`src/rtl/skill_scheduler.sv`:
```
// skill_scheduler: two-player arbiter for the shared teleport skill datapath.
//
// Latches rising-edge skill requests from both players, picks a winner
// (round-robin on ties), holds the datapath state code at 1 for ARM_CYCLES so
// the registered ball position settles, then strobes load_ball for one cycle.
// Afterwards the owner is blocked for COOLDOWN cycles.
//
// Optional feature macro: SKILL_USE_LIMIT_EN
//   defined   -> each player may teleport at most MAX_USES times per point
//   undefined -> uses are unlimited; MAX_USES is ignored
//
// Ports:
//   clk, rst     clock; asynchronous active-high reset
//   req_p1/p2    player skill buttons (level; rising edge = request)
//   game_active  rally in progress
//   point_end    one-cycle pulse when a point is scored
//   skill_state  datapath state code: 1 = teleport active, 0 = idle
//   load_ball    one-cycle strobe to ball physics
//   owner        01 = p1, 10 = p2, 00 = none (valid ARM through LOAD)
//   busy         FSM not idle
//   cd_p1/cd_p2  player cooldown counter nonzero
module skill_scheduler #(
    parameter int unsigned COOLDOWN   = 50000000,
    parameter int unsigned CD_W       = 27,
    parameter int unsigned ARM_CYCLES = 2,
    parameter int unsigned MAX_USES   = 3
) (
    input  logic       clk,
    input  logic       rst,
    input  logic       req_p1,
    input  logic       req_p2,
    input  logic       game_active,
    input  logic       point_end,
    output logic [3:0] skill_state,
    output logic       load_ball,
    output logic [1:0] owner,
    output logic       busy,
    output logic       cd_p1,
    output logic       cd_p2
);

    localparam int unsigned ArmW = (ARM_CYCLES > 1) ? $clog2(ARM_CYCLES) : 1;

    typedef enum logic [1:0] {StIdle, StArm, StLoad} state_e;

    state_e            state_q, state_d;
    logic [1:0]        req_d_q;
    logic [1:0]        rise;
    logic [1:0]        pending_q, pending_d;
    logic [1:0]        owner_q, owner_d;
    logic              last_p2_q, last_p2_d;  // 1: p2 won the last grant
    logic [ArmW-1:0]   arm_cnt_q, arm_cnt_d;
    logic [CD_W-1:0]   cd_q [2];
    logic [CD_W-1:0]   cd_d [2];
    logic [1:0]        cd_zero;
    logic [1:0]        use_ok;
    logic [1:0]        eligible;
    logic [1:0]        grant;
    logic              load_done;

    // Bit 0 is player 1, bit 1 is player 2 throughout.
    assign rise = {req_p2, req_p1} & ~req_d_q;

`ifdef SKILL_USE_LIMIT_EN
    localparam int unsigned UseW = $clog2(MAX_USES + 1);

    logic [UseW-1:0] uses_q [2];
    logic [UseW-1:0] uses_d [2];

    always_comb begin
        for (int i = 0; i < 2; i++) begin
            use_ok[i] = uses_q[i] < UseW'(MAX_USES);
            uses_d[i] = uses_q[i];
            if (load_done && owner_q[i]) begin
                uses_d[i] = uses_q[i] + 1'b1;
            end
            if (point_end) begin
                uses_d[i] = '0;
            end
        end
    end

    always_ff @(posedge clk or posedge rst) begin
        if (rst) begin
            for (int i = 0; i < 2; i++) begin
                uses_q[i] <= '0;
            end
        end else begin
            for (int i = 0; i < 2; i++) begin
                uses_q[i] <= uses_d[i];
            end
        end
    end
`else
    assign use_ok = 2'b11;
`endif

    always_comb begin
        for (int i = 0; i < 2; i++) begin
            cd_zero[i]  = (cd_q[i] == '0);
            // A grant is never issued on a point_end cycle; that cycle wipes all requests.
            eligible[i] = pending_q[i] & game_active & cd_zero[i] & use_ok[i] & ~point_end;
        end
    end

    // FSM next state, owner and round-robin bookkeeping.
    always_comb begin
        state_d   = state_q;
        owner_d   = owner_q;
        last_p2_d = last_p2_q;
        arm_cnt_d = arm_cnt_q;
        grant     = 2'b00;
        load_done = 1'b0;
        unique case (state_q)
            StIdle: begin
                if (eligible == 2'b11) begin
                    grant = last_p2_q ? 2'b01 : 2'b10;
                end else begin
                    grant = eligible;
                end
                if (grant != 2'b00) begin
                    owner_d   = grant;
                    last_p2_d = grant[1];
                    arm_cnt_d = '0;
                    state_d   = StArm;
                end
            end
            StArm: begin
                if (!game_active || point_end) begin
                    owner_d = 2'b00;
                    state_d = StIdle;
                end else if (arm_cnt_q == ArmW'(ARM_CYCLES - 1)) begin
                    state_d = StLoad;
                end else begin
                    arm_cnt_d = arm_cnt_q + 1'b1;
                end
            end
            StLoad: begin
                // Committed: completes even if game_active drops or the point ends.
                load_done = 1'b1;
                owner_d   = 2'b00;
                state_d   = StIdle;
            end
            default: begin
                owner_d = 2'b00;
                state_d = StIdle;
            end
        endcase
    end

    // Pending flags and cooldown counters.
    always_comb begin
        for (int i = 0; i < 2; i++) begin
            pending_d[i] = pending_q[i];
            // The current owner cannot queue a second request behind itself.
            if (rise[i] && game_active && cd_zero[i] && use_ok[i] &&
                !(busy && owner_q[i])) begin
                pending_d[i] = 1'b1;
            end
            if (grant[i] || point_end) begin
                pending_d[i] = 1'b0;
            end

            cd_d[i] = cd_zero[i] ? cd_q[i] : cd_q[i] - 1'b1;
            if (load_done && owner_q[i]) begin
                cd_d[i] = CD_W'(COOLDOWN);
            end
            if (point_end) begin
                cd_d[i] = '0;
            end
        end
    end

    always_ff @(posedge clk or posedge rst) begin
        if (rst) begin
            state_q   <= StIdle;
            req_d_q   <= 2'b00;
            pending_q <= 2'b00;
            owner_q   <= 2'b00;
            last_p2_q <= 1'b1;
            arm_cnt_q <= '0;
            for (int i = 0; i < 2; i++) begin
                cd_q[i] <= '0;
            end
        end else begin
            state_q   <= state_d;
            req_d_q   <= {req_p2, req_p1};
            pending_q <= pending_d;
            owner_q   <= owner_d;
            last_p2_q <= last_p2_d;
            arm_cnt_q <= arm_cnt_d;
            for (int i = 0; i < 2; i++) begin
                cd_q[i] <= cd_d[i];
            end
        end
    end

    assign busy        = (state_q != StIdle);
    assign skill_state = busy ? 4'd1 : 4'd0;
    assign load_ball   = (state_q == StLoad);
    assign owner       = owner_q;
    assign cd_p1       = ~cd_zero[0];
    assign cd_p2       = ~cd_zero[1];

endmodule

```
`config.mk`:
```
export PLATFORM = asap7
export DESIGN_NAME = skill_scheduler
export DESIGN_NICKNAME = d
export VERILOG_FILES = /design/src/rtl/skill_scheduler.sv
export SDC_FILE = /design/constraint.sdc
export NUM_CORES = 1
export LEC_CHECK = 0
export BUFFER_PORTS_ARGS = -buffer_cell BUFx2_ASAP7_75t_R
export CORE_ASPECT_RATIO = 1.25
export CORE_MARGIN = 1.2
export CORE_UTILIZATION = 67
export CORNER = WC
export DETAILED_ROUTE_END_ITERATION = 8
export PLACE_DENSITY = 0.87
export SYNTH_ARGS = -nofsm -noshare
export SYNTH_HDL_FRONTEND = slang
export SYNTH_SLANG_ARGS = --single-unit
```
`constraint.sdc`:
```
# times in ps, capacitances in fF
create_clock -name clk -period 1070 [get_ports clk]
set_clock_uncertainty 5 [all_clocks]
set_input_delay 107 -clock clk [delete_from_list [all_inputs] [get_ports clk]]
set_output_delay 107 -clock clk [all_outputs]
set_load 2 [all_outputs]
```
Word level (Yosys, flattened, before mapping)
Cells that the tools add are included.

storage, ports and cells
  register bits after elaboration = 64
  bits in latches = 0
  bits in writable memories = 0
  memory bits (read-only) = 0
  input port bits = 6
  output and inout bits = 10
  word-level logic and storage cells = 87
  memories = 0

operators by class
  $add $sub $neg = 3
  multipliers = 0
  div/mod/pow operators = 0
  magnitude comparators = 0
  eq/ne operators = 9
  shift-type cells = 0
  mux-type cells = 27
  bitwise logic cells = 11
  reduce and logical (&&, ||, !) cells = 28

operator list
  kind                                                                   count
  27-bit 2-to-1 mux                                                      6
  27-bit logical NOT                                                     2
  27-bit by 1-bit subtractor with 27-bit output, second input constant   2
  2-bit 2-to-1 mux                                                       9
  1-bit logical AND                                                      10
  2-bit nonzero test                                                     5
  1-bit 2-to-1 mux                                                       9
  2-bit case mux with 2 select lines                                     2
  1-bit AND                                                              6
  2-bit != test, second input constant                                   3
  3-bit by 2-bit != test with 1-bit output, second input constant        2
  2-bit AND reduction                                                    3
  2-bit equality test, second input constant                             2
  1-bit logical NOT                                                      3
  1-bit logical OR                                                       3
  3-bit != test, second input constant                                   1
  1-bit inverter                                                         3
  3-bit AND reduction                                                    1
  2-bit AND                                                              1
  2-bit by 1-bit equality test with 1-bit output, second input constant  1
  2-bit logical NOT                                                      1
  2-bit inverter                                                         1
  1-bit case mux with 2 select lines                                     1
  1-bit adder, second input constant                                     1

Depth between registers and ports, before layout
Gate-level depths: netlist (run 1).

  depth in word-level cells = 9
  depth in mapped cells = 8
  gate-level depth less buffers = 6

Worst setup path before layout (run 1)
Ideal clock, no wire load.

  path type = register to output
  from = register cd_q[14] (netlist bit)
  to = output port cd_p2
  arrival time = 348.6 ps
  data required time = 958.0 ps
  slack = 609.4 ps
  cell stages (with the launch flop) = 7
  buffers on the path = 2
  cell sequence = DFFASRHQNx1 > AND5x1 > AND2x2 > AND3x1 > BUFx6f > INVx2 > BUFx6f

between the ends
  word-level cells in the longest chain between the ends = 2

ends and longest elaborated chain
  what                              line  RTL
  start: declaration                53    logic [CD_W-1:0] cd_q [2];
  start signal: indexed assignment  193   cd_q[i] <= cd_d[i];
  27-bit logical NOT                100   cd_zero[i] = (cd_q[i] == '0);
  1-bit inverter                    203   assign cd_p2 = ~cd_zero[1];
  end: declaration                  39    output logic cd_p2

No other way between the ends.

Final worst setup path (run 1)
  from = register cd_q[4] (netlist bit)
  to = output port cd_p2

The elaborated chain is that of the path after synthesis.

==> key figures, run 1 <==
Outcome
  – Result of the run: complete, no violations

Run
  – Number of maximum-capacitance violations: 0

Cells and area
  – Fin util: 0.774
  – Fraction of final layout cells sized beyond drive strength 1: 0.257
  – Number of diodes: 0
  – Final-layout fill cell count: approximately 420
  – Net count reported at finish: approximately 480
  – Post-synthesis to final-layout area growth: 10.2%
  – Post-Layout Inst Area: 63.5 sq um

Power and ir drop
  – Cell leakage power: ~630 nW
  – VDD IR max: 0.00197 V
  – Final Total Pwr: 0.000336 W
  – Power per cell area: 5300 nW/um^2

Worst setup path
  – Arrival time at the worst endpoint: 616 ps
  – Critical path start-end classification: reg2out
  – Critical path endpoint category: output pin
  – Maximum fanout along the worst path: 11
  – Master of the slowest instance on the critical path: DFFASRHQNx1_ASAP7_75t_R
  – Required time reported for the critical path endpoint: 958 ps
  – Bufs and invs on worst path: 2
  – Category of the worst setup path launch point: flip-flop
  – Most repeated library cell on the critical path: AND3x1_ASAP7_75t_R
  – Worst-path cell chain: AND3x1 > AND3x1 > AND3x1 > INVx2 > BUFx2
  – Internal reg-to-reg setup slack: 494 ps
  – Critical Path Max Stage Delay: 117 ps
  – Kind of cell adding the most delay to the critical path: simple AND/OR/NAND/NOR gates

Floorplan
  – Total I/O pin count: 16
  – Height of the die: 12.8 um
  – Core ar.: 82.0 sq um
  – DIE AREA: 136 sq um
  – Horiz. Die Dim: 10.7 um
  – Num rows: 37
  – Starting Density: 0.702

STA
  – Worst hold slack: ~28 ps
  – Setup violation total in the final timing report: 0
  – Tmin final: a little over 700 ps
  – Aggregate negative setup slack: 0 ps
  – Upper clock frequency limit: around 1400 MHz
  – Count of pins over their slew limit: 0
  – Number of failing hold endpoints at the final stage: 0
  – Worst-case headroom to the max-slew limit: 0.344
  – Share of the clock period used by the worst path: 0.680
  – Transition time of the tightest slew-check pin: 210 ps
  – RSZ-0062 raised after global routing: false

Yosys
  – Count of warnings emitted by yosys: 1
  – Sequential cell area fraction in the yosys report: 0.421
  – Post-synth top area cell: DFFASRHQNx1_ASAP7_75t_R
  – Top cell type's share of synthesized area: 0.421
  – Synthesized-area fraction occupied by adder cells: 0
  – Cell Area, Synth: 57.6 sq um
  – Number of storage elements in the synthesis netlist: 64
  – Post-synthesis compound-gate area fraction: 0.179
  – Dominant combinational cell family by area after synthesis: simple AND/OR/NAND/NOR gates
  – Number of different library cells in the post-synthesis netlist: 37
  – Leading post-synthesis cells by cell area: DFFASRHQNx1_ASAP7_75t_R 42%, AND3x1_ASAP7_75t_R 6.2%, OA21x2_ASAP7_75t_R 4.6%
  – Post-Synthesis Mean Instance Area: 0.144 sq um
  – Post-synthesis cell count: 400
  – Area share of xor/xnor cells in the synthesized design: 0.0446
  – Simple-gate area share of the yosys netlist: 0.288

Global routing
  – Total global-route track usage: 0.0990
  – Wire length of the first global-routing pass: roughly 1800 um
  – Maximum number of pins on one net before global-route repair: between 40 and 50
  – Global route total overflow: 0
  – Via count of the first global-routing pass: 3690

Clock network
  – Register clock-pin slew on the reported worst setup and hold paths: 49 ps
  – Number of levels in the clock H-tree: 3
  – CTS tree: done
  – Number of gates resized after cts: 0
  – Number of buffers on the longest clock path: 2
  – Clock Latency Late Sink: 95 ps
  – Clock root buffer: BUFx2_ASAP7_75t_R
  – Sink Count: 64
  – Number of clock buffers inserted by TritonCTS: 9
  – # Post-CTS Setup Buffers: 0

Placement
  – Detailed-placement wirelength estimate: 787 um
  – Routability congestion estimate: 0.621
  – Port Buf Inserts: 12
  – Cell area after placement: 61.7 sq um

Drt
  – Routed length per instance: a little under 2 um
  – Router iterations before antenna repair: 4
  – DRT iter0 DRCs: 131
  – Routed wl M4: 87 um
  – Top routing layer in use: M5
  – Post-route ant nets: 0
  – Routed vias/inst: 7.48
  – Routed M2 length: 340 um
  – M3 wire length: 618 um
  – Residual DRC count: 0
  – Total wirelength of the detailed-routed design: 1080 um
  – Via count: ~4k

Min path
  – Hold/Removal Path Class: in2reg
-- report_power, final --
part           internal (W)  switching, W  leakage [nW]
Sequential        0.0000702     0.0000213           128
Clock             0.0000193     0.0000188          26.5
Combinational     0.0000969      0.000109           476
-- cells by family (layout without fill, tap and decap cells) --
| group | count (synthesis) | count (layout) |
|---|---|---|
| AND/OR/NAND/NOR | 167 | 167 |
| AO/OA/AOI/OAI | 87 | 87 |
| flip-flops | 64 | 64 |
| buffers and inverters | 64 | 73 |
| XOR/XNOR | 16 | 16 |
| other | 2 | 67 |
-- through the flow --
stage	instances	setup WS, ps
6_report	548	342
4_1_cts	547	344
3_3_place_gp	530	471
3_5_place_dp	530	457
5_1_grt	548	310
2_1_floorplan	465	566
-- layout make-up --
cell class / count / area [sq um] / area share
multi-input cells: 270 / 29.5 / 0.465
flip-flops and latches: 64 / 24.3 / 0.382
tie cells: 67 / 2.93 / 0.0462
well taps: 74 / 2.16 / 0.0340
inverters: 41 / 1.84 / 0.0289
clock buffers: 15 / 1.56 / 0.0246
repair buffers: 16 / 1.17 / 0.0184
clock inverters: 1 / 0.0729 / 0.00115
-- registers in the layout, indices dropped and copies added, names as in the netlist --
name / count
req_d_q: 2
last_p2_q: 1
state_q: 2
cd_q: 54
arm_cnt_q: 1
pending_q: 2
owner: 2
-- worst reg2reg max path, stage delays in order, from the launching register on --
cell and delay, ps:
DFFASRHQNx1_ASAP7_75t_R 117, AND3x1_ASAP7_75t_R 82, AND3x1_ASAP7_75t_R 96, AND3x1_ASAP7_75t_R 113, INVx2_ASAP7_75t_R 64, AND4x1_ASAP7_75t_R 50
OAI21x1_ASAP7_75t_R 23
-- path summary, 6_finish.rpt --
kind                         endpoint  cells after the start     start
setup / recovery                cd_p2                      5   cd_q[4]
hold / removal             req_d_q[0]                      2    req_p1
max in group asynchronous   last_p2_q                      3       rst
hold reg to reg              cd_q[53]                      1  cd_q[53]
min in group asynchronous    cd_q[45]                      2       rst
setup reg to reg             cd_q[10]                      6   cd_q[4]
-- metal layers --
metal  GRT usage  vias to the layer above
M3         0.226                      279
M6             0                        0
M4        0.0213                       29
M5        0.0301                        0
M1             -                     1507
M7             0                        -
M2         0.201                     2282
-- layout by cell type (no fill, tap or decap) --
master and n:
AND2x2_ASAP7_75t_R 21, AND3x1_ASAP7_75t_R 41, AND3x2_ASAP7_75t_R 3, AND4x1_ASAP7_75t_R 21, AND4x2_ASAP7_75t_R 1, AND5x1_ASAP7_75t_R 10, AND5x2_ASAP7_75t_R 3, AO21x1_ASAP7_75t_R 18
AO221x1_ASAP7_75t_R 2, AO31x2_ASAP7_75t_R 3, AO32x1_ASAP7_75t_R 4, AOI211x1_ASAP7_75t_R 1, AOI21x1_ASAP7_75t_R 6, AOI221x1_ASAP7_75t_R 1, BUFx10_ASAP7_75t_R 2, BUFx2_ASAP7_75t_R 27
BUFx8_ASAP7_75t_R 2, DFFASRHQNx1_ASAP7_75t_R 64, INVx1_ASAP7_75t_R 39, INVx2_ASAP7_75t_R 1, INVx3_ASAP7_75t_R 2, NAND2x1_ASAP7_75t_R 20, NAND3x1_ASAP7_75t_R 4, NOR2x1_ASAP7_75t_R 11
NOR3x1_ASAP7_75t_R 1, OA211x2_ASAP7_75t_R 6, OA21x2_ASAP7_75t_R 26, OA31x2_ASAP7_75t_R 5, OAI21x1_ASAP7_75t_R 15, OR2x2_ASAP7_75t_R 3, OR3x1_ASAP7_75t_R 11, OR3x2_ASAP7_75t_R 1
OR4x1_ASAP7_75t_R 9, OR5x1_ASAP7_75t_R 7, TIEHIx1_ASAP7_75t_R 64, TIELOx1_ASAP7_75t_R 3, XNOR2x2_ASAP7_75t_R 15, XOR2x2_ASAP7_75t_R 1
-- cells in the mapped netlist --
library cell             number
TIELOx1_ASAP7_75t_R           1
AO32x1_ASAP7_75t_R            4
TIEHIx1_ASAP7_75t_R           1
AND4x2_ASAP7_75t_R            1
NAND2x1_ASAP7_75t_R          20
INVx1_ASAP7_75t_R            40
NOR3x1_ASAP7_75t_R            1
DFFASRHQNx1_ASAP7_75t_R      64
OA31x2_ASAP7_75t_R            5
OR2x2_ASAP7_75t_R             3
AOI21x1_ASAP7_75t_R           6
OR3x2_ASAP7_75t_R             1
XOR2x2_ASAP7_75t_R            1
AND5x1_ASAP7_75t_R           10
AND3x1_ASAP7_75t_R           41
OA21x2_ASAP7_75t_R           26
AND5x2_ASAP7_75t_R            3
OR5x1_ASAP7_75t_R             7
OR4x1_ASAP7_75t_R             9
OR3x1_ASAP7_75t_R            11
OAI21x1_ASAP7_75t_R          15
NOR2x1_ASAP7_75t_R           11
XNOR2x2_ASAP7_75t_R          15
AOI211x1_ASAP7_75t_R          1
BUFx3_ASAP7_75t_R             4
AND2x2_ASAP7_75t_R           21
AND4x1_ASAP7_75t_R           21
AO21x1_ASAP7_75t_R           18
BUFx2_ASAP7_75t_R            16
NAND3x1_ASAP7_75t_R           4
INVx2_ASAP7_75t_R             1
BUFx6f_ASAP7_75t_R            3
OA211x2_ASAP7_75t_R           6
AO31x2_ASAP7_75t_R            3
AO221x1_ASAP7_75t_R           2
AND3x2_ASAP7_75t_R            3
AOI221x1_ASAP7_75t_R          1
-- repair_timing --
item	4_1_cts	5_1_grt
endpoints found under the setup margin	0	0
hold endpoints to repair	1	1
hold buffers	1	1
Power figures use the tool's default switching activity.
==> inputs of run 2 (changes only) <==
--- a/config.mk
+++ b/config.mk
@@ -5,13 +5,14 @@
 export SDC_FILE = /design/constraint.sdc
 export NUM_CORES = 1
 export LEC_CHECK = 0
+export ABC_AREA = 1
 export BUFFER_PORTS_ARGS = -buffer_cell BUFx2_ASAP7_75t_R
 export CORE_ASPECT_RATIO = 1.25
 export CORE_MARGIN = 1.2
-export CORE_UTILIZATION = 67
+export CORE_UTILIZATION = 56
 export CORNER = WC
 export DETAILED_ROUTE_END_ITERATION = 8
-export PLACE_DENSITY = 0.87
+export PLACE_DENSITY = 0.78
 export SYNTH_ARGS = -nofsm -noshare
 export SYNTH_HDL_FRONTEND = slang
 export SYNTH_SLANG_ARGS = --single-unit
==> constraint.sdc (replaced) <==
# times in ps, capacitances in fF
create_clock -name clk -period 665 [get_ports clk]
set_clock_uncertainty 5 [all_clocks]
set_input_delay 66.5 -clock clk [delete_from_list [all_inputs] [get_ports clk]]
set_output_delay 66.5 -clock clk [all_outputs]
set_load 2 [all_outputs]
==> run 2 against run 1 <==
Area after synthesis is 1.1% lower. Critical path depth rose by 4. Via count shrank 14%. Combinational power grew 50%. Sequential share of layout area is 0.19 points higher. Non-clock buffer count rose by 1. Hold slack got worse by 18 ps. First-iteration DRC count decreased by 66%. Power grew 57%. Wire length decreased by 18%. Clock-buffer cell count unchanged. Critical endpoint unchanged.
==> key figures, run 2 <==
Cells and area
  – Flip-flop count of the largest register after layout: 54
  – Number of diodes: 0
  – Final Non-Filler Cells: 562
  – Post-Layout Inst Area: between 60 and 70 sq um
  – Register bank with the most flops: cd_q
  – Leading cell types in the layout, fill and taps excluded: 64 x DFFASRHQNx1_ASAP7_75t_R, 64 x TIEHIx1_ASAP7_75t_R, 56 x NOR2x1_ASAP7_75t_R
  – Post-synthesis to final-layout area growth: 10.9%
  – Net count reported at finish: 481
  – Fraction of final layout cells sized beyond drive strength 1: 0.258

Yosys
  – Most numerous cell in the Yosys netlist: DFFASRHQNx1_ASAP7_75t_R
  – Top cell types by occurrence after synthesis: 64 x DFFASRHQNx1_ASAP7_75t_R, 56 x NOR2x1_ASAP7_75t_R, 47 x INVx1_ASAP7_75t_R
  – Top FF cell, synth: DFFASRHQNx1_ASAP7_75t_R
  – Sequential cell area fraction in the yosys report: 0.426
  – Number of different library cells in the post-synthesis netlist: 34
  – Post-Synthesis Mean Instance Area: 0.139 sq um
  – Cell Area, Synth: 57.0 sq um
  – Number of storage elements in the synthesis netlist: 64
  – Ys async rst share: 1.00
  – Post-synth top area cell: DFFASRHQNx1_ASAP7_75t_R
  – Post-synthesis cell count: 410
  – Top cell type's share of synthesized area: 0.426
  – Leading post-synthesis cells by cell area: DFFASRHQNx1_ASAP7_75t_R 43%, NOR2x1_ASAP7_75t_R 8.6%, NAND2x1_ASAP7_75t_R 6.3%
  – Count of warnings emitted by yosys: 1

Drt
  – Routed length per instance: 1.57 um
  – Routed vias/inst: approximately 6.3
  – DRT iter0 DRCs: 45
  – Residual DRC count: 0
  – Post-route ant nets: 0
  – Router iterations before antenna repair: 4
  – Via count: roughly 3.5k
  – Total wirelength of the detailed-routed design: 880 um

Global routing
  – Total global-route track usage: 0.0729
  – Maximum number of pins on one net before global-route repair: 40
  – Wire length of the first global-routing pass: roughly 1500 um
  – Via count of the first global-routing pass: around 3.4k
  – Global route total overflow: 0

Worst setup path
  – Category of the worst setup path launch point: flip-flop
  – Critical path endpoint category: output pin
  – Critical path start-end classification: reg2out
  – Required time reported for the critical path endpoint: 594 ps
  – Internal reg-to-reg setup slack: 160 ps
  – Maximum fanout along the worst path: 7
  – Arrival time at the worst endpoint: 513 ps

Placement
  – Cell area after placement: 61.0 sq um
  – Port Buf Inserts: 12
  – Post-placement cell count: 542
  – Detailed-placement wirelength estimate: 670 um
  – Routability congestion estimate: roughly 0.58

STA
  – Tmin final: 585 ps
  – Aggregate negative setup slack: 0 ps
  – Worst-case headroom to the max-slew limit: 0.293
  – Share of the clock period used by the worst path: 0.880
  – Upper clock frequency limit: 1710 MHz
  – Number of failing hold endpoints at the final stage: 0
  – RSZ-0062 raised after global routing: false
  – Transition time of the tightest slew-check pin: 226 ps
  – Setup violation total in the final timing report: 0
  – Count of pins over their slew limit: 0

Power and ir drop
  – Fraction of power spent switching nets: 0.456
  – Cell leakage power: 631 nW
  – Combinational fraction of design power: 0.586
  – Int Pwr: 0.000287 W
  – Power share of the clock group: 0.132
  – Power per cell area: 8360 nW/um^2
  – Seq pwr share: 0.283
  – Net Sw Power: 0.000240 W
  – VDD IR max: ~0.0030 V

Run
  – Number of maximum-capacitance violations: 0

Clock network
  – Number of levels in the clock H-tree: 3
  – Number of buffers on the longest clock path: 2
  – Clock Latency Late Sink: 90 ps
  – Number of clock buffers inserted by TritonCTS: 9
  – Sink Count: 64
  – Clock root buffer: BUFx4_ASAP7_75t_R
  – CTS tree: done
  – Register clock-pin slew on the reported worst setup and hold paths: 31 ps

Floorplan
  – Core ar.: 99.2 sq um
  – DIE AREA: 156 sq um
  – Height of the die: about 14 um
  – Starting Density: 0.574
  – Total I/O pin count: 16
  – Horiz. Die Dim: 11.4 um
  – Num rows: 41

Min path
  – Hold/Removal Path Class: in2async

Outcome
  – Result of the run: complete, no violations
[run 2: through the flow]
step	power (W)	setup slack (ps)	utilization	hold WS, ps
after global placement	0.000456	179	0.614	70.2
after floorplan	0.000446	202	-	42.6
after CTS	0.000529	78.4	0.636	9.08
final	0.000528	80.1	0.636	10.2
after detailed placement	0.000459	170	0.614	70.6
after global routing	0.000550	55.7	0.636	8.38
[run 2: routing by layer]
metal  up-vias  GRT usage  wire length, um
M2        1958      0.150              315
M4          24     0.0180               58
M1        1358          -                -
M6           0          0                0
M3         174      0.162              480
M5           0     0.0249               25
M7           -          0                0
[run 2: repair_timing]
| action | 4_1_cts | 5_1_grt |
|---|---|---|
| setup buffers | 0 | 0 |
| gates resized for setup | 0 | 0 |
| hold buffers | 4 | 0 |
| endpoints found under the hold margin | 2 | 0 |
[run 2: power by group through the flow]
| stage | combinational, W | clock (W) | sequential [W] |
|---|---|---|---|
| 6_report | 0.000309 | 0.0000694 | 0.000149 |
| 5_1_grt | 0.000326 | 0.0000731 | 0.000152 |
| 4_1_cts | 0.000309 | 0.0000705 | 0.000149 |
| 3_5_place_dp | 0.000308 | 0 | 0.000151 |
| 3_3_place_gp | 0.000306 | 0 | 0.000150 |
| 2_1_floorplan | 0.000299 | 0 | 0.000147 |
[run 2: kinds of logic (layout without fill, tap and decap cells)]
family | Yosys count | count (layout) | share of synthesized area
AOI/OAI and AO/OA | 79 | 79 | 0.161
xor gates and xnor gates | 12 | 12 | 0.0338
buffers and inverters | 83 | 88 | 0.0829
DFF | 64 | 64 | 0.426
other | 2 | 67 | 0.00154
and+or+nand+nor | 170 | 170 | 0.295
[run 2: cell type report]
type                    count  area (sq um)
clock buffers              15          1.82
clock inverters             1        0.0729
fillers                   504          36.1
inverters                  55          2.55
multi-input cells         261          27.9
flip-flops and latches     64          24.3
well taps                  82          2.39
tie cells                  67          2.93
repair buffers             17          1.24
[run 2: final timing paths]
path / cells past startpoint / start / to
max reg2reg: 8 / cd_q[0] / cd_q[12]
min reg2reg: 1 / arm_cnt_q / arm_cnt_q
min: 2 / rst / cd_q[31]
max in group asynchronous: 3 / rst / pending_q[0]
min in group clk: 3 / req_p2 / req_d_q[1]
max: 9 / cd_q[0] / cd_p2
[run 2: critical path, cell delays in order, from the launching register on]
cell and delay (ps):
DFFASRHQNx1_ASAP7_75t_R 122, NAND2x2_ASAP7_75t_R 41, NOR2x2_ASAP7_75t_R 38, AND3x2_ASAP7_75t_R 51, NAND2x2_ASAP7_75t_R 36, INVx2_ASAP7_75t_R 16, NAND2x1_ASAP7_75t_R 28, NOR2x1_ASAP7_75t_R 37
INVx1_ASAP7_75t_R 19, BUFx2_ASAP7_75t_R 33
==> inputs of run 3 (changes only) <==
--- a/config.mk
+++ b/config.mk
@@ -9,10 +9,10 @@
 export BUFFER_PORTS_ARGS = -buffer_cell BUFx2_ASAP7_75t_R
 export CORE_ASPECT_RATIO = 1.25
 export CORE_MARGIN = 1.2
-export CORE_UTILIZATION = 56
+export CORE_UTILIZATION = 25
 export CORNER = WC
 export DETAILED_ROUTE_END_ITERATION = 8
-export PLACE_DENSITY = 0.78
+export GPL_TIMING_DRIVEN = 0
 export SYNTH_ARGS = -nofsm -noshare
 export SYNTH_HDL_FRONTEND = slang
 export SYNTH_SLANG_ARGS = --single-unit
==> run 3 against run 2 <==
First-iteration DRC count grew 71%. Design area up 5.8%. Clock power is 9.2% lower. Combinational power grew 6.8%. Utilization decreased by 33 points. Fmax shrank 0.14%. Clock-buffer cell count fell by 1. Worst setup slack got worse by 0.83 ps. Via count up 3.3%. Sequential cell count unchanged. Largest cell class unchanged.
==> key figures, run 3 (synthesis results as in run 2) <==
Clock network
  – Clock Latency Late Sink: 91 ps
  – Number of gates resized after cts: 0
  – Number of clock buffers inserted by TritonCTS: 9
  – CTS tree: done
  – Sink Count: between 60 and 70
  – Number of buffers on the longest clock path: 2
  – Number of levels in the clock H-tree: 3
  – Clock root buffer: BUFx4_ASAP7_75t_R
  – Register clock-pin slew on the reported worst setup and hold paths: a little over 30 ps

Floorplan
  – Horiz. Die Dim: 15.9 um
  – Core ar.: 221 sq um
  – Height of the die: 19.3 um
  – Total I/O pin count: 16
  – Num rows: 61
  – Starting Density: 0.257
  – DIE AREA: 307 sq um

STA
  – Tmin final: 586 ps
  – Share of the clock period used by the worst path: 0.881
  – Count of pins over their slew limit: 0
  – Worst-case headroom to the max-slew limit: 0.540
  – Number of failing hold endpoints at the final stage: 0
  – RSZ-0062 raised after global routing: false
  – Setup violation total in the final timing report: 0
  – Transition time of the tightest slew-check pin: 147 ps
  – Upper clock frequency limit: 1710 MHz
  – Aggregate negative setup slack: 0 ps

Placement
  – Detailed-placement wirelength estimate: 728 um
  – Routability congestion estimate: ~0.52
  – Port Buf Inserts: 12
  – Cell area after placement: 64.9 sq um

Cells and area
  – Net count reported at finish: 511
  – Post-Layout Inst Area: between 60 and 70 sq um
  – Register bank with the most flops: cd_q
  – Fraction of final layout cells sized beyond drive strength 1: 0.299
  – Number of diodes: 0
  – Post-synthesis to final-layout area growth: 17.3%
  – Leading cell types in the layout, fill and taps excluded: 64 x DFFASRHQNx1_ASAP7_75t_R, 64 x TIEHIx1_ASAP7_75t_R, 56 x NOR2x1_ASAP7_75t_R
  – FF+latch area: 24.3 sq um
  – Area used by multi-input combinational logic: between 20 and 30 sq um
  – Flip-flop count of the largest register after layout: 54
  – Final-layout fill cell count: 1035

Worst setup path
  – Maximum fanout along the worst path: 7
  – Critical Path Max Stage Delay: 121 ps
  – Category of the worst setup path launch point: flip-flop
  – Required time reported for the critical path endpoint: 594 ps
  – Worst Reg-to-Reg Cells: 8
  – Internal reg-to-reg setup slack: around 190 ps
  – Most repeated library cell on the critical path: NAND2x2_ASAP7_75t_R
  – Kind of cell adding the most delay to the critical path: simple AND/OR/NAND/NOR gates
  – Bufs and invs on worst path: 3
  – Master of the slowest instance on the critical path: DFFASRHQNx1_ASAP7_75t_R
  – Critical path endpoint category: output pin
  – Critical path start-end classification: reg2out
  – Worst r2r src: cd_q[0]
  – Endpoint of the lowest-slack register-to-register path: cd_q[7]
  – Worst-path cell chain: NAND2x2 > NOR2x2 > AND3x2 > NAND2x2 > INVx2 > NAND2x1 > NOR2x1 > INVx1 > BUFx2
  – Arrival time at the worst endpoint: about 510 ps

Global routing
  – Via count of the first global-routing pass: roughly 3.7k
  – Global route total overflow: 0
  – Total global-route track usage: 0.0420
  – Wire length of the first global-routing pass: approximately 1700 um
  – Maximum number of pins on one net before global-route repair: 29

Drt
  – Residual DRC count: 0
  – Total wirelength of the detailed-routed design: 969 um
  – DRT iter0 DRCs: 77
  – Routed vias/inst: 5.76
  – Routed length per instance: 1.54 um
  – Via count: around 3.6k
  – Router iterations before antenna repair: 4
  – Post-route ant nets: 0

Run
  – Number of maximum-capacitance violations: 0

Power and ir drop
  – VDD IR max: approximately 0.002 V
  – Combinational fraction of design power: 0.609
  – Net Sw Power: 0.000245 W
  – Power share of the clock group: 0.116
  – Fraction of power spent switching nets: 0.453
  – Seq pwr share: 0.275
  – Power per cell area: ~8100 nW/um^2
  – Cell leakage power: roughly 690 nW
  – Int Pwr: 0.000295 W

Outcome
  – Result of the run: complete, no violations

Min path
  – Hold/Removal Path Class: in2async
-- run 3: cell types whose count changed in the layout (fill, tap and decap cells not counted), sizes merged --
cell	previous run	this run
BUF	32	61
INV	56	55
-- run 3: worst min-delay path: cells and delay by family --
family | cells | cell delay [ps]
buffers and inverters | 3 | 89
-- run 3: final cells by class --
class / instances / area share
inverters: 55 / 0.0382
well taps: 122 / 0.0533
repair buffers: 19 / 0.0273
multi-input cells: 261 / 0.418
clock buffers: 14 / 0.0238
plain buffers: 28 / 0.0330
flip-flops and latches: 64 / 0.363
tie cells: 67 / 0.0439
-- run 3: timing repair --
item                                    CTS  global route
endpoints found under the setup margin    0             0
setup buffers                             0             0
hold buffers                              5             0
endpoints found under the hold margin    16             0
-- run 3: through the flow --
stage | total power [W] | hold WS (ps) | instances | util | worst slack, ps
6_report | 0.000542 | 15.7 | 630 | 0.302 | 79.3
5_1_grt | 0.000567 | 10.1 | 630 | 0.302 | 41.8
4_1_cts | 0.000545 | 13.2 | 630 | 0.302 | 69.2
3_5_place_dp | 0.000480 | 70.4 | 611 | 0.293 | 175
3_3_place_gp | 0.000475 | 70.3 | 609 | 0.290 | 47.9
2_1_floorplan | 0.000446 | 42.6 | 475 | - | 202
-- run 3: how the worst max path moves through the flow --
stage / startpoint / endpoint / slack, ps / cells after the start
after floorplan: rst / last_p2_q / 202 / 1
after global placement: rst / last_p2_q / 48 / 2
after detailed placement: cd_q[0] / cd_p2 / 175 / 9
after CTS: cd_q[0] / cd_p2 / 69 / 9
after global routing: cd_q[0] / cd_p2 / 42 / 9
final: cd_q[0] / cd_p2 / 79 / 9
-- run 3: power groups by stage --
stage | logic, W | registers [W] | clock network (W)
finish | 0.000330 | 0.000149 | 0.0000630
global route | 0.000348 | 0.000151 | 0.0000680
CTS | 0.000331 | 0.000149 | 0.0000643
detailed placement | 0.000330 | 0.000151 | 0
global placement | 0.000325 | 0.000150 | 0
floorplan | 0.000299 | 0.000147 | 0
-- run 3: per-layer routing --
layer	wire (um)	global-route usage	vias up
M1	-	-	1417
M2	367	0.0860	2066
M3	520	0.0897	120
M4	47	0.0120	27
M5	34	0.0164	0
M6	0	0	0
M7	0	0	-
